==> src/rtl/avgr_stream.sv <==
// Streaming block averager: accumulates 2^LOG2_N samples over valid/ready and
// presents their mean on a held, handshaked output. Build option: AVGR_ROUND_EN (round half-up).
module avgr_stream #(
    parameter int DATA_W = 16,
    parameter int LOG2_N = 4,
    parameter int SIGNED = 0
) (
    input  logic              clk,
    input  logic              rst_n,
    input  logic              clear,
    input  logic              in_valid,
    output logic              in_ready,
    input  logic [DATA_W-1:0] in_data,
    output logic              out_valid,
    input  logic              out_ready,
    output logic [DATA_W-1:0] out_avg,
    output logic [LOG2_N-1:0] fill
);

    localparam int ACC_W = DATA_W + LOG2_N;
    localparam logic [LOG2_N-1:0] FILL_LAST = '1;

`ifdef AVGR_ROUND_EN
    localparam logic [ACC_W-1:0] RND_BIAS = ACC_W'(1) << (LOG2_N - 1);
`else
    localparam logic [ACC_W-1:0] RND_BIAS = '0;
`endif

    generate
        if (DATA_W < 2 || DATA_W > 32 || LOG2_N < 1 || LOG2_N > 8) begin : g_bad_params
            $error("avgr_stream: DATA_W must be 2..32 and LOG2_N must be 1..8");
        end
    endgenerate

    typedef enum logic {
        ST_ACCUM = 1'b0,
        ST_HOLD  = 1'b1
    } state_t;

    // Widen a sample to accumulator width according to its signedness.
    function automatic logic [ACC_W-1:0] f_ext(input logic [DATA_W-1:0] d);
        if (SIGNED != 0) begin
            return {{LOG2_N{d[DATA_W-1]}}, d};
        end
        return {{LOG2_N{1'b0}}, d};
    endfunction

    // The bias cannot overflow: the largest block sum leaves at least N codes of headroom.
    function automatic logic [DATA_W-1:0] f_mean(input logic [ACC_W-1:0] sum);
        logic        [ACC_W-1:0] biased;
        logic signed [ACC_W-1:0] shifted;
        biased = sum + RND_BIAS;
        if (SIGNED != 0) begin
            shifted = $signed(biased) >>> LOG2_N;
        end else begin
            shifted = $signed(biased >> LOG2_N);
        end
        return DATA_W'(shifted);
    endfunction

    state_t              r_state;
    logic [ACC_W-1:0]    r_acc;
    logic [LOG2_N-1:0]   r_fill;
    logic                r_out_valid;
    logic [DATA_W-1:0]   r_avg;

    state_t              w_state_nxt;
    logic [ACC_W-1:0]    w_acc_nxt;
    logic [LOG2_N-1:0]   w_fill_nxt;
    logic                w_ov_nxt;
    logic [DATA_W-1:0]   w_avg_nxt;
    logic [ACC_W-1:0]    w_sum;
    logic                w_in_ready;
    logic                w_accept;
    logic                w_out_fire;

    assign w_in_ready = (r_state == ST_HOLD) ? out_ready : 1'b1;
    assign w_accept   = in_valid && w_in_ready;
    assign w_out_fire = r_out_valid && out_ready;
    assign w_sum      = r_acc + f_ext(in_data);

    always_comb begin
        w_state_nxt = r_state;
        w_acc_nxt   = r_acc;
        w_fill_nxt  = r_fill;
        w_ov_nxt    = r_out_valid;
        w_avg_nxt   = r_avg;

        case (r_state)
            ST_ACCUM: begin
                if (w_accept) begin
                    if (r_fill == FILL_LAST) begin
                        w_avg_nxt   = f_mean(w_sum);
                        w_ov_nxt    = 1'b1;
                        w_acc_nxt   = '0;
                        w_fill_nxt  = '0;
                        w_state_nxt = ST_HOLD;
                    end else begin
                        w_acc_nxt  = w_sum;
                        w_fill_nxt = r_fill + 1'b1;
                    end
                end
            end
            ST_HOLD: begin
                if (w_out_fire) begin
                    w_ov_nxt    = 1'b0;
                    w_state_nxt = ST_ACCUM;
                    // A sample taken while the result drains opens the next block.
                    if (w_accept) begin
                        w_acc_nxt  = f_ext(in_data);
                        w_fill_nxt = LOG2_N'(1);
                    end
                end
            end
            default: begin
                w_state_nxt = ST_ACCUM;
            end
        endcase

        if (clear) begin
            w_acc_nxt   = '0;
            w_fill_nxt  = '0;
            w_ov_nxt    = 1'b0;
            w_state_nxt = ST_ACCUM;
        end
    end

    always_ff @(posedge clk or negedge rst_n) begin
        if (!rst_n) begin
            r_state     <= ST_ACCUM;
            r_acc       <= '0;
            r_fill      <= '0;
            r_out_valid <= 1'b0;
            r_avg       <= '0;
        end else begin
            r_state     <= w_state_nxt;
            r_acc       <= w_acc_nxt;
            r_fill      <= w_fill_nxt;
            r_out_valid <= w_ov_nxt;
            r_avg       <= w_avg_nxt;
        end
    end

    assign in_ready  = w_in_ready;
    assign out_valid = r_out_valid;
    assign out_avg   = r_avg;
    assign fill      = r_fill;

endmodule

==> config.mk <==
export PLATFORM = asap7
export DESIGN_NAME = avgr_stream
export DESIGN_NICKNAME = d
export VERILOG_FILES = /design/src/rtl/avgr_stream.sv
export SDC_FILE = /design/constraint.sdc
export NUM_CORES = 1
export LEC_CHECK = 0
export ABC_CLOCK_PERIOD_IN_PS = 1140
export BUFFER_PORTS_ARGS = -buffer_cell BUFx2_ASAP7_75t_R
export CAP_MARGIN = 20
export CORE_MARGIN = 1.5
export CORE_UTILIZATION = 41
export CORNER = TC
export DETAILED_ROUTE_END_ITERATION = 7
export GPL_TIMING_DRIVEN = 0
export MAX_ROUTING_LAYER = M5
export PLACE_DENSITY = 0.68
export SLEW_MARGIN = 15
export SYNTH_ARGS = -nofsm -noshare
export SYNTH_HDL_FRONTEND = slang
export SYNTH_SLANG_ARGS = --single-unit
==> constraint.sdc <==
# times in ps, capacitances in fF
create_clock -name clk -period 1140 [get_ports clk]
set_input_delay 171 -clock clk [delete_from_list [all_inputs] [get_ports clk]]
set_output_delay 171 -clock clk [all_outputs]
set_load 1 [all_outputs]
==> metrics.md, run 1 <==
| Metric | Value |
|---|---|
| R2r worst-path depth | 11 |
| Setup TNS | 0 ps |
| Hold depth | 1 |
| CTS tree | built |
| Multi-input combinational cell area | 27.15 um2 |
| Final Setup Violations | 0 |
| Worst Hold End | out_avg[13] |
| Tightest Pin Transition | roughly 190 ps |
| Die height | approximately 14 um |
| DR vias/cell | approximately 6.6 |
| Post-Syn Area | roughly 46 um2 |
| ANT cells | 0 |
| Vias | 3343 |
| Fraction of layout cells with a size suffix above 1 | 0.4336 |
| Max transition margin | 0.3955 |
| Area grow syn2layout | 16.79% |
| Gr usage total | 0.08373 |
| CTS Buf Count | 5 |
| Fraction of the mapped netlist area in adder cells | 0.02181 |
| Hold WC Path Type | flip-flop to flip-flop |
| Critical Path End Type | flip-flop |
| Req. time, crit path | 1180 ps |
| IO Count | 43 |
| Post-route minimum period | approximately 480 ps |
| Iter 0 DRT Violations | 98 |
| WS Path Type | primary input to flip-flop |
| Simple-gate portion of the synthesized area | 0.1843 |
| Register Area | roughly 16 um2 |
| PwrDens | between 3000 and 4000 nW/um2 |
| CTS Buffer Depth | 2 |
| DRC errors left | 0 |
| Critical Path Start Type | primary input |
| Cell depth of the worst setup path | 11 |
| Crit-path max cell delay | ~57 ps |
| Largest family of logic cells by synthesized area | compound AO/OA/AOI/OAI gates |
| Period utilization | 0.4205 |
| Worst EP arrival | between 500 and 600 ps |
| Final hold violations | 0 |
| Slowest cell on crit path | AOI211x1 |
| Root Buffer | BUFx2 |
| Hold WS | between 50 and 60 ps |
| Source of the worst hold timing path | out_avg[13] |
| Ys async rst share | 1.000 |
| Detail Placement HPWL | slightly above 700 um |
| Die area | between 150 and 200 um2 |
| Layout Nets | 450 |
| # H-tree levels | 2 |
| Setup Skew | 6.895 ps |
| Final wirelength | ~950 um |
| First-pass GRT wire length | between 1500 and 2000 um |
| Sequential-to-total area share from yosys stat | 0.3452 |
| Max VDD drop | around 0.0012 V |
| Top delay family on crit path | compound AO/OA/AOI/OAI gates |
| Post-Syn Instances | 339 |
| Gpl congestion | around 0.60 |
| Vias in the first global route | 3180 |
| Resized cells post-CTS | 0 |
| Initial Util | 0.4247 |
| Reg2reg start | r_acc[0] |
| Max-cap violation count | 0 |
| Count leader, synth | INVx1 |
| Top post-synthesis cells by area | DFFASRHQNx1, AND2x2, XNOR2x2, AO21x1, INVx1 |
| Row count | 38 |
| Lkg Pwr | 40.34 nW |
| Port Buffer Count | 41 |
| Slew Limit Fails | 0 |
| Most used cell, CP | MAJx2 |
| Post CTS Setup Buffer Count | 0 |
| Post-DR wirelength/cell | around 1.9 um |
| Layout fillers | about 600 |
| Total grt overflow | 0 |
| CP Max Fanout | 6 |
| RSZ-0062 raised after global routing | false |
| Clock Latency Late Sink | around 58 ps |
| Final ANT Viol Nets | 0 |
| Distinct cells, synth | 39 |
| Hold_buf cts | 0 |
| R2R Path End | r_acc[18] |
| Largest area contributor in the netlist | DFFASRHQNx1 |
| Chip Width | between 10 and 15 um |
| Mapped Avg Cell Area | roughly 0.14 um2 |
| Ys Warns | 1 |
| Crit-path cells | BUFx2 -> AND2x2 -> FAx1 -> INVx1 -> MAJx2 -> MAJx2 -> AO21x1 -> AOI211x1 -> NOR3x2 -> OA211x2 -> NOR2x2 |
| Drt pass-1 iters | 3 |
| Crit path buffers/inverters | 2 |
| Floorplan Core Area | approximately 110 um2 |
| XOR/XNOR Fraction of Synth Area | 0.1233 |
| Top cell type's share of synthesized area | 0.3452 |
| R2r setup slk | approximately 710 ps |
| Peak Freq | roughly 2.1 GHz |
| Outcome | complete, no violations |
| Synth top cells by count | INVx1, DFFASRHQNx1, AND2x2 |
| Clock edge transition at the registers on the reported setup and hold paths | about 41 ps |
| Post-synthesis register bit count | between 40 and 50 |
| Compound-Gate Fraction of Synth Area | 0.2592 |
| CTS Sinks | between 40 and 50 |
| Largest net degree at the start of global routing | 43 |
| Post-synth top flop | DFFASRHQNx1 |
[state kept, by name (all words and copies together), names as in the netlist]
signal,count
r_acc,20
out_avg,16
fill,4
out_valid,1
r_state,1
[layer usage]
layer / vias up / wire length (um) / GRT usage
M5: 0 / 45 / 0.02280
M2: 1889 / 409 / 0.1463
M3: 131 / 453 / 0.1296
M4: 33 / 44 / 0.01414
M1: 1290 / - / -
M7: - / 0 / -
M6: 0 / 0 / -
[final cells by class]
cell class,count,share of cell area
Tap cell,76,0.04115
Multi-Input combinational cell,237,0.5041
Clock buffer,7,0.01191
Inverter,49,0.04061
Buffer,10,0.01516
Clock inverter,1,0.001895
Timing Repair Buffer,41,0.05550
Tie cell,42,0.03411
Sequential cell,42,0.2956
[worst reg2reg max path, delay by kind of cell (launching register included)]
family	cells	stage delay, ps
flops	1	67
compound gates	3	135
simple gates	3	83
buf+inv	2	33
fa+ha+maj	3	97
[report_power, final]
part | internal, W | switching (W)
Sequential | 0.0000412 | 0.00000811
Clock | 0.00000956 | 0.0000154
Combinational | 0.0000571 | 0.0000473
[cell families (layout without fill, tap and decap cells)]
group	count (synthesis)	after routing
other	1	42
buffers and inverters	59	108
xor gates and xnor gates	35	35
and+or+nand+nor	93	93
DFF	42	42
AOI/OAI and AO/OA	102	102
adders and majority gates	7	7
[worst max path at each step]
stage,start,end
after CTS,in_data[0],r_acc[18]
after floorplan,in_data[0],r_acc[18]
final,in_data[0],r_acc[18]
after global routing,in_data[0],r_acc[18]
after global placement,in_data[0],r_acc[18]
after detailed placement,in_data[0],r_acc[18]
[placed cells by master (no fill, tap or decap), types with 2 or more instances in the layout]
| cell | n |
|---|---|
| AO221x1 | 7 |
| AND2x2 | 40 |
| XOR2x2 | 10 |
| AOI21x1 | 7 |
| OAI21x1 | 4 |
| BUFx2 | 55 |
| AO222x2 | 8 |
| AO32x1 | 3 |
| OA21x2 | 16 |
| MAJx2 | 5 |
| NOR2x1 | 11 |
| INVx1 | 46 |
| OR3x1 | 9 |
| AO221x2 | 2 |
| DFFASRHQNx1 | 42 |
| OR2x2 | 9 |
| AOI22x1 | 3 |
| TIEHIx1 | 42 |
| OA211x2 | 9 |
| XNOR2x1 | 5 |
| AO21x1 | 33 |
| NAND2x1 | 9 |
| AND3x1 | 7 |
| INVx2 | 3 |
| AND4x1 | 4 |
| AO22x1 | 6 |
| XNOR2x2 | 20 |
[metrics by stage]
| stage | total power [W] | instances | cell area (um2) | utilization | worst slack [ps] |
|---|---|---|---|---|---|
| 2_1_floorplan | 0.0001427 | 380 | 47.91 | - | 648.8 |
| 3_3_place_gp | 0.0001537 | 497 | 53.11 | 0.4891 | 601.7 |
| 3_5_place_dp | 0.0001546 | 497 | 53.11 | 0.4891 | 598.7 |
| 4_1_cts | 0.0001793 | 505 | 53.86 | 0.4960 | 662.2 |
| 5_1_grt | 0.0001859 | 505 | 53.86 | 0.4960 | 654.6 |
| 6_report | 0.0001786 | 505 | 53.86 | 0.4960 | 660.6 |
Power figures use the tool's default switching activity.
==> inputs of run 2 (changes only) <==
--- a/config.mk
+++ b/config.mk
@@ -5,7 +5,8 @@
 export SDC_FILE = /design/constraint.sdc
 export NUM_CORES = 1
 export LEC_CHECK = 0
-export ABC_CLOCK_PERIOD_IN_PS = 1140
+export ABC_AREA = 1
+export ABC_CLOCK_PERIOD_IN_PS = 497
 export BUFFER_PORTS_ARGS = -buffer_cell BUFx2_ASAP7_75t_R
 export CAP_MARGIN = 20
 export CORE_MARGIN = 1.5
==> constraint.sdc (replaced) <==
# times in ps, capacitances in fF
create_clock -name clk -period 497 [get_ports clk]
set_input_delay 74.55 -clock clk [delete_from_list [all_inputs] [get_ports clk]]
set_output_delay 74.55 -clock clk [all_outputs]
set_load 1 [all_outputs]
==> run 2 against run 1 <==
Effect of this change: count of clock-buffer cells in the layout unchanged; global-route usage decreased by 0.30 points; sequential share of layout area decreased by 1.5 points; worst hold slack got worse by 27 ps; routed wire length increased by 0.52%; final area increased by 5.2%; total power increased by 120%; flip-flop and latch count unchanged; via count increased by 2.4%; largest power group unchanged; highest routed layer unchanged.
==> metrics.md, run 2 <==
| Metric | Value |
|---|---|
| Die area | approximately 190 um2 |
| Most common cell after layout, fill and taps aside | INVx1 |
| Post CTS Setup Buffer Count | 0 |
| Max-cap violation count | 0 |
| Mapped Avg Cell Area | roughly 0.13 um2 |
| Synth top cells by count | INVx1, NAND2x1, DFFASRHQNx1 |
| Final ANT Viol Nets | 0 |
| Outcome | complete, no violations |
| P_sw | between 0.00015 and 0.0002 W |
| Period utilization | 0.6399 |
| Ys Warns | 1 |
| Gr usage total | 0.08068 |
| Largest area contributor in the netlist | DFFASRHQNx1 |
| Port Buffer Count | 42 |
| Post-Syn Area | between 40 and 50 um2 |
| Hold WS | 26.32 ps |
| GR Util M3 | 0.1209 |
| CTS Buf Count | 5 |
| Chip Width | 13.88 um |
| Post-DR wirelength/cell | between 1.5 and 2 um |
| Max transition margin | 0.3960 |
| Fin cells | roughly 550 |
| Sequential-to-total area share from yosys stat | 0.3280 |
| Placed inst area | 55.67 um2 |
| Total Power | 0.0003899 W |
| Fraction of layout cells with a size suffix above 1 | 0.2643 |
| Req. time, crit path | ~540 ps |
| Vias in the first global route | roughly 3300 |
| DRC errors left | 0 |
| Clk pwr share | 0.182 |
| ANT cells | 0 |
| Iter 0 DRT Violations | 33 |
| Final hold violations | 0 |
| Setup TNS | 0 ps |
| Post-route minimum period | roughly 320 ps |
| Row count | 39 |
| Root Buffer | BUFx4 |
| Floorplan Core Area | between 100 and 150 um2 |
| Critical Path End Type | flip-flop |
| Top cell type's share of synthesized area | 0.3280 |
| Lkg Pwr | about 41 nW |
| Ys async rst share | 1.000 |
| Comb pwr share | 0.553 |
| Final Setup Violations | 0 |
| CTS Buffer Depth | 2 |
| Worst EP arrival | around 360 ps |
| Largest net degree at the start of global routing | 43 |
| RSZ-0062 raised after global routing | false |
| PwrDens | about 6900 nW/um2 |
| Crit-path max cell delay | 58 ps |
| Gr busiest metal | M2 |
| Clock edge transition at the registers on the reported setup and hold paths | between 20 and 30 ps |
| Slew Limit Fails | 0 |
| # H-tree levels | 2 |
| Resized cells post-CTS | 0 |
| Switching Fraction | 0.4464 |
| Hold WC Path Type | primary input to flip-flop |
| Distinct cells, synth | 37 |
| IO Count | 43 |
| Initial Util | 0.4247 |
| First-pass GRT wire length | 1564 um |
| Total grt overflow | 0 |
| Die height | around 14 um |
| Final wirelength | 958 um |
| CTS tree | built |
| Hold_buf cts | 0 |
| Clock Latency Late Sink | 58 ps |
| Gpl congestion | approximately 0.57 |
| Count leader, synth | INVx1 |
| Crit-path cells | INVx1 -> NAND2x1 -> INVx1 -> FAx1 -> INVx1 -> AOI21x1 -> OAI21x1 -> AOI21x1 -> XNOR2x2 -> OAI22x1 |
| Top reg by flops | r_acc |
| Max reg flops | 20 |
| Drt pass-1 iters | 2 |
| Tightest Pin Transition | a little under 200 ps |
| Detail Placement HPWL | slightly below 800 um |
| Area grow syn2layout | 16.73% |
| WS Path Type | flip-flop to flip-flop |
| Top post-synthesis cells by area | DFFASRHQNx1, OAI21x1, AOI21x1, NAND2x1, XOR2x2 |
| Slowest cell on crit path | DFFASRHQNx1 |
| Setup Skew | a little under 5 ps |
| Critical Path Start Type | flip-flop |
| Leading cell types in the layout, fill and taps excluded | INVx1, NAND2x1, BUFx2 |
| Post-Syn Instances | 382 |
| Cell total after placement | 543 |
| Peak Freq | roughly 3.1 GHz |
| CTS Sinks | 42 |
| Vias | between 3000 and 4000 |
| M4 GRT Util | 0.01728 |
| Most used cell, CP | INVx1 |
| CP Max Fanout | 3 |
| Sequential power share | 0.265 |
| Layout Nets | 494 |
| Int Pwr | roughly 0.00022 W |
| DR vias/cell | 6.214 |
| Post-synthesis register bit count | between 40 and 50 |
| Grt M2 use | 0.1465 |
| Max VDD drop | ~0.0034 V |
| Fin area | approximately 57 um2 |
| Post-synth top flop | DFFASRHQNx1 |
run 2: changes by cell type after synthesis, moves of 8 or more:
cell     before  now
NOR2x1       11   39
INVx1        46   62
OA211x2       9    1
AO222x2       8    0
OR3x1         9    1
AOI21x1       7   34
NAND2x1       9   44
AND2x2       40    9
XOR2x2       10   22
OAI21x1       4   35
XNOR2x2      20    4
run 2: critical path, delay by kind of cell (launching register included):
family,cells,cell delay [ps]
compound gates,4,80
buf+inv,3,60
flops,1,58
xor+xnor,1,42
fa+ha+maj,1,37
simple gates,1,19
run 2: layout make-up:
cell class / instances / area (um2)
tie: 42 / 1.837
timing repair buffer: 42 / 3.062
inverter: 69 / 3.135
tap: 78 / 2.274
clock buffer: 7 / 0.9185
buffer: 9 / 1.123
clock inverter: 1 / 0.07290
fill: 641 / 57.63
sequential: 42 / 15.92
multi-input combinational: 261 / 28.31
run 2: path summary, 6_finish.rpt:
check	start	to	slack (ps)	depth (start not counted)
hold / removal	clear	r_state	26	2
min in group asynchronous	rst_n	out_avg[5]	52	1
setup / recovery	r_acc[0]	r_acc[16]	179	10
hold reg to reg	out_avg[11]	out_avg[11]	69	3
setup reg to reg	r_acc[0]	r_acc[16]	179	10
max in group asynchronous	rst_n	out_valid	408	1
run 2: cell families (layout without fill, tap and decap cells):
kind of cell	count (synthesis)	count (layout)	synth area share
compound gates	124	124	0.2803
xor+xnor	29	29	0.09673
fa+ha+maj	1	1	0.004205
buf+inv	78	128	0.08771
flops	42	42	0.3280
other cells	1	42	0.0009012
simple gates	107	107	0.2022
run 2: through the flow:
stage	utilization	worst slack, ps
after floorplan	-	192.6
after global placement	0.4871	150.7
after detailed placement	0.4871	148.5
after CTS	0.4957	178.7
after global routing	0.4957	161.2
final	0.4957	179.0
run 2: metal layers:
layer  wire [um]  part of all wire  vias to the layer above
M7             0                 0                        -
M6             0                 0                        0
M5            31             0.032                        0
M4            67             0.070                       25
M3           461              0.48                      143
M2           397              0.41                     1912
M1             -                 -                     1344
run 2: power groups by stage:
stage | registers (W) | logic (W) | clock network (W)
3_3_place_gp | 0.000105 | 0.000215 | 0
4_1_cts | 0.000103 | 0.000217 | 0.0000718
3_5_place_dp | 0.000105 | 0.000216 | 0
5_1_grt | 0.000104 | 0.000227 | 0.0000750
6_report | 0.000103 | 0.000216 | 0.0000711
2_1_floorplan | 0.000104 | 0.000192 | 0
==> inputs of run 3 (changes only) <==
--- a/config.mk
+++ b/config.mk
@@ -6,7 +6,7 @@
 export NUM_CORES = 1
 export LEC_CHECK = 0
 export ABC_AREA = 1
-export ABC_CLOCK_PERIOD_IN_PS = 497
+export ABC_CLOCK_PERIOD_IN_PS = 305
 export BUFFER_PORTS_ARGS = -buffer_cell BUFx2_ASAP7_75t_R
 export CAP_MARGIN = 20
 export CORE_MARGIN = 1.5
==> constraint.sdc (replaced) <==
# times in ps, capacitances in fF
create_clock -name clk -period 305 [get_ports clk]
set_input_delay 45.75 -clock clk [delete_from_list [all_inputs] [get_ports clk]]
set_output_delay 45.75 -clock clk [all_outputs]
set_load 1 [all_outputs]
==> run 3 against run 2 <==
Effect of this change: maximum frequency increased by 5.2%; register-to-register slack got worse by 180 ps; sequential share of layout area decreased by 0.30 points; critical endpoint unchanged; combinational power increased by 64%; non-clock buffer count increased by 7; global-route usage about the same; via count increased by 1.3%; total power increased by 64%; first-iteration DRC count increased by 36%.
==> metrics.md, run 3 (synthesis gave the netlist of run 2 again) <==
| Metric | Value |
|---|---|
| Outcome | complete, no violations |
| Clock Latency Late Sink | ~59 ps |
| PwrDens | 11150 nW/um2 |
| Gr usage total | 0.08096 |
| Grt M2 use | 0.1471 |
| Fin cells | 558 |
| Chip Width | ~14 um |
| R2r setup slk | approximately 2.8 ps |
| CP Max Fanout | 3 |
| CTS Sinks | 42 |
| Clock edge transition at the registers on the reported setup and hold paths | between 20 and 30 ps |
| Max reg flops | 20 |
| Iter 0 DRT Violations | 45 |
| DRT M2 WL | ~400 um |
| Critical Path Start Type | flip-flop |
| Post-DR wirelength/cell | roughly 1.7 um |
| RSZ-0062 raised after global routing | true |
| Floorplan Core Area | 114.3 um2 |
| Final wirelength | ~960 um |
| Worst EP arrival | 341 ps |
| CTS tree | built |
| WS Path Type | flip-flop to flip-flop |
| GR Util M3 | 0.1214 |
| CTS Buf Count | 5 |
| Area grow syn2layout | 17.99% |
| ANT cells | 0 |
| Final Setup Violations | 0 |
| M4 GRT Util | 0.01728 |
| Max-cap violation count | 0 |
| Vias in the first global route | between 3000 and 4000 |
| Layout Utilization | 0.5011 |
| Vias | 3470 |
| Period utilization | 0.9907 |
| Final hold violations | 0 |
| Initial Util | 0.4247 |
| First-pass GRT wire length | ~1600 um |
| Tightest Pin Transition | around 190 ps |
| Layout Nets | roughly 500 |
| DRC errors left | 0 |
| Hold WC Path Type | primary input to flip-flop |
| Root Buffer | BUFx4 |
| Detail Placement HPWL | around 770 um |
| Total Power | between 0.0006 and 0.0007 W |
| DR vias/cell | 6.219 |
| Max VDD drop | 0.005544 V |
| Post-route minimum period | 302.2 ps |
| IO Count | 43 |
| Critical Path End Type | flip-flop |
| Total grt overflow | 0 |
| Slew Limit Fails | 0 |
| Setup Skew | 4.969 ps |
| Cell total after placement | between 500 and 600 |
| Leading cell types in the layout, fill and taps excluded | INVx1, NAND2x1, BUFx2 |
| Req. time, crit path | 344 ps |
| Final ANT Viol Nets | 0 |
| Gpl congestion | around 0.57 |
| Detail Route M4 WL | roughly 70 um |
| Port Buffer Count | 42 |
| Drt pass-1 iters | 2 |
| # H-tree levels | 2 |
| Row count | 39 |
| Max transition margin | 0.3975 |
| Lkg Pwr | 41.80 nW |
| CTS Buffer Depth | 2 |
| Fraction of layout cells with a size suffix above 1 | 0.2771 |
| Top reg by flops | r_acc |
| Gr busiest metal | M2 |
| Peak Freq | approximately 3.3 GHz |
| Die height | approximately 14 um |
| DR WL M3 | 461 um |
| Die area | a little under 200 um2 |
| Largest net degree at the start of global routing | 43 |
| Most common cell after layout, fill and taps aside | INVx1 |
==> run 3: final cells by class <==
cell class	instances	area (um2)
tap	78	2.274
timing repair buffer	49	3.660
inverter	69	3.149
clock buffer	7	0.9185
sequential	42	15.92
multi-input combinational	261	28.31
clock inverter	1	0.07290
buffer	9	1.123
fill	641	57.02
tie	42	1.837
==> run 3: power by group <==
part	switching (W)	leakage, nW	internal, W
registers	0.0000248	6.56	0.000143
logic	0.000202	34.0	0.000152
clock network	0.0000575	1.29	0.0000585
total	0.000285	41.8	0.000354
==> run 3: path summary, 6_finish.rpt <==
path / start / to / cells after the start
max: r_acc[0] / r_acc[16] / 10
min: clear / r_state / 3
max reg2reg: r_acc[0] / r_acc[16] / 10
min reg2reg: out_avg[11] / out_avg[11] / 3
max in group asynchronous: rst_n / out_valid / 1
min in group asynchronous: rst_n / out_avg[5] / 1
==> run 3: stage by stage <==
stage | setup WS [ps] | hold slack, ps | setup TNS (ps) | area (um2)
after floorplan | 9.782 | 24.59 | 0 | 50.33
after global placement | -12.52 | 64.24 | -37.46 | 55.67
after detailed placement | -14.67 | 64.48 | -50.84 | 55.67
after CTS | 0.3382 | 12.97 | 0 | 56.91
after global routing | -14.24 | 12.60 | -53.33 | 57.27
final | 2.828 | 13.13 | 0 | 57.27
==> run 3: worst max-delay path: stages (launching register included) <==
cell and delay, ps:
DFFASRHQNx1 58, INVx1 14, NAND2x1 19, INVx1 15
FAx1 28, INVx1 26, AOI21x1 22, OAI21x1 20
AOI21x1 22, XNOR2x2 42, OAI22x1 13
==> run 3: repair_timing <==
| item | in CTS | in global routing |
|---|---|---|
| endpoints found under the setup margin | 8 | 21 |
| gates resized for setup | 0 | 1 |
| pin swaps | 2 | 4 |
| hold buffers | 1 | 0 |
| gates cloned | 0 | 0 |
| hold endpoints to repair | 1 | 0 |
| setup buffers | 2 | 4 |
==> run 3: layer usage <==
layer,share of wire,up-vias
M1,-,1358
M2,0.41,1940
M3,0.48,147
M4,0.073,25
M5,0.033,0
M6,0,0
M7,0,-
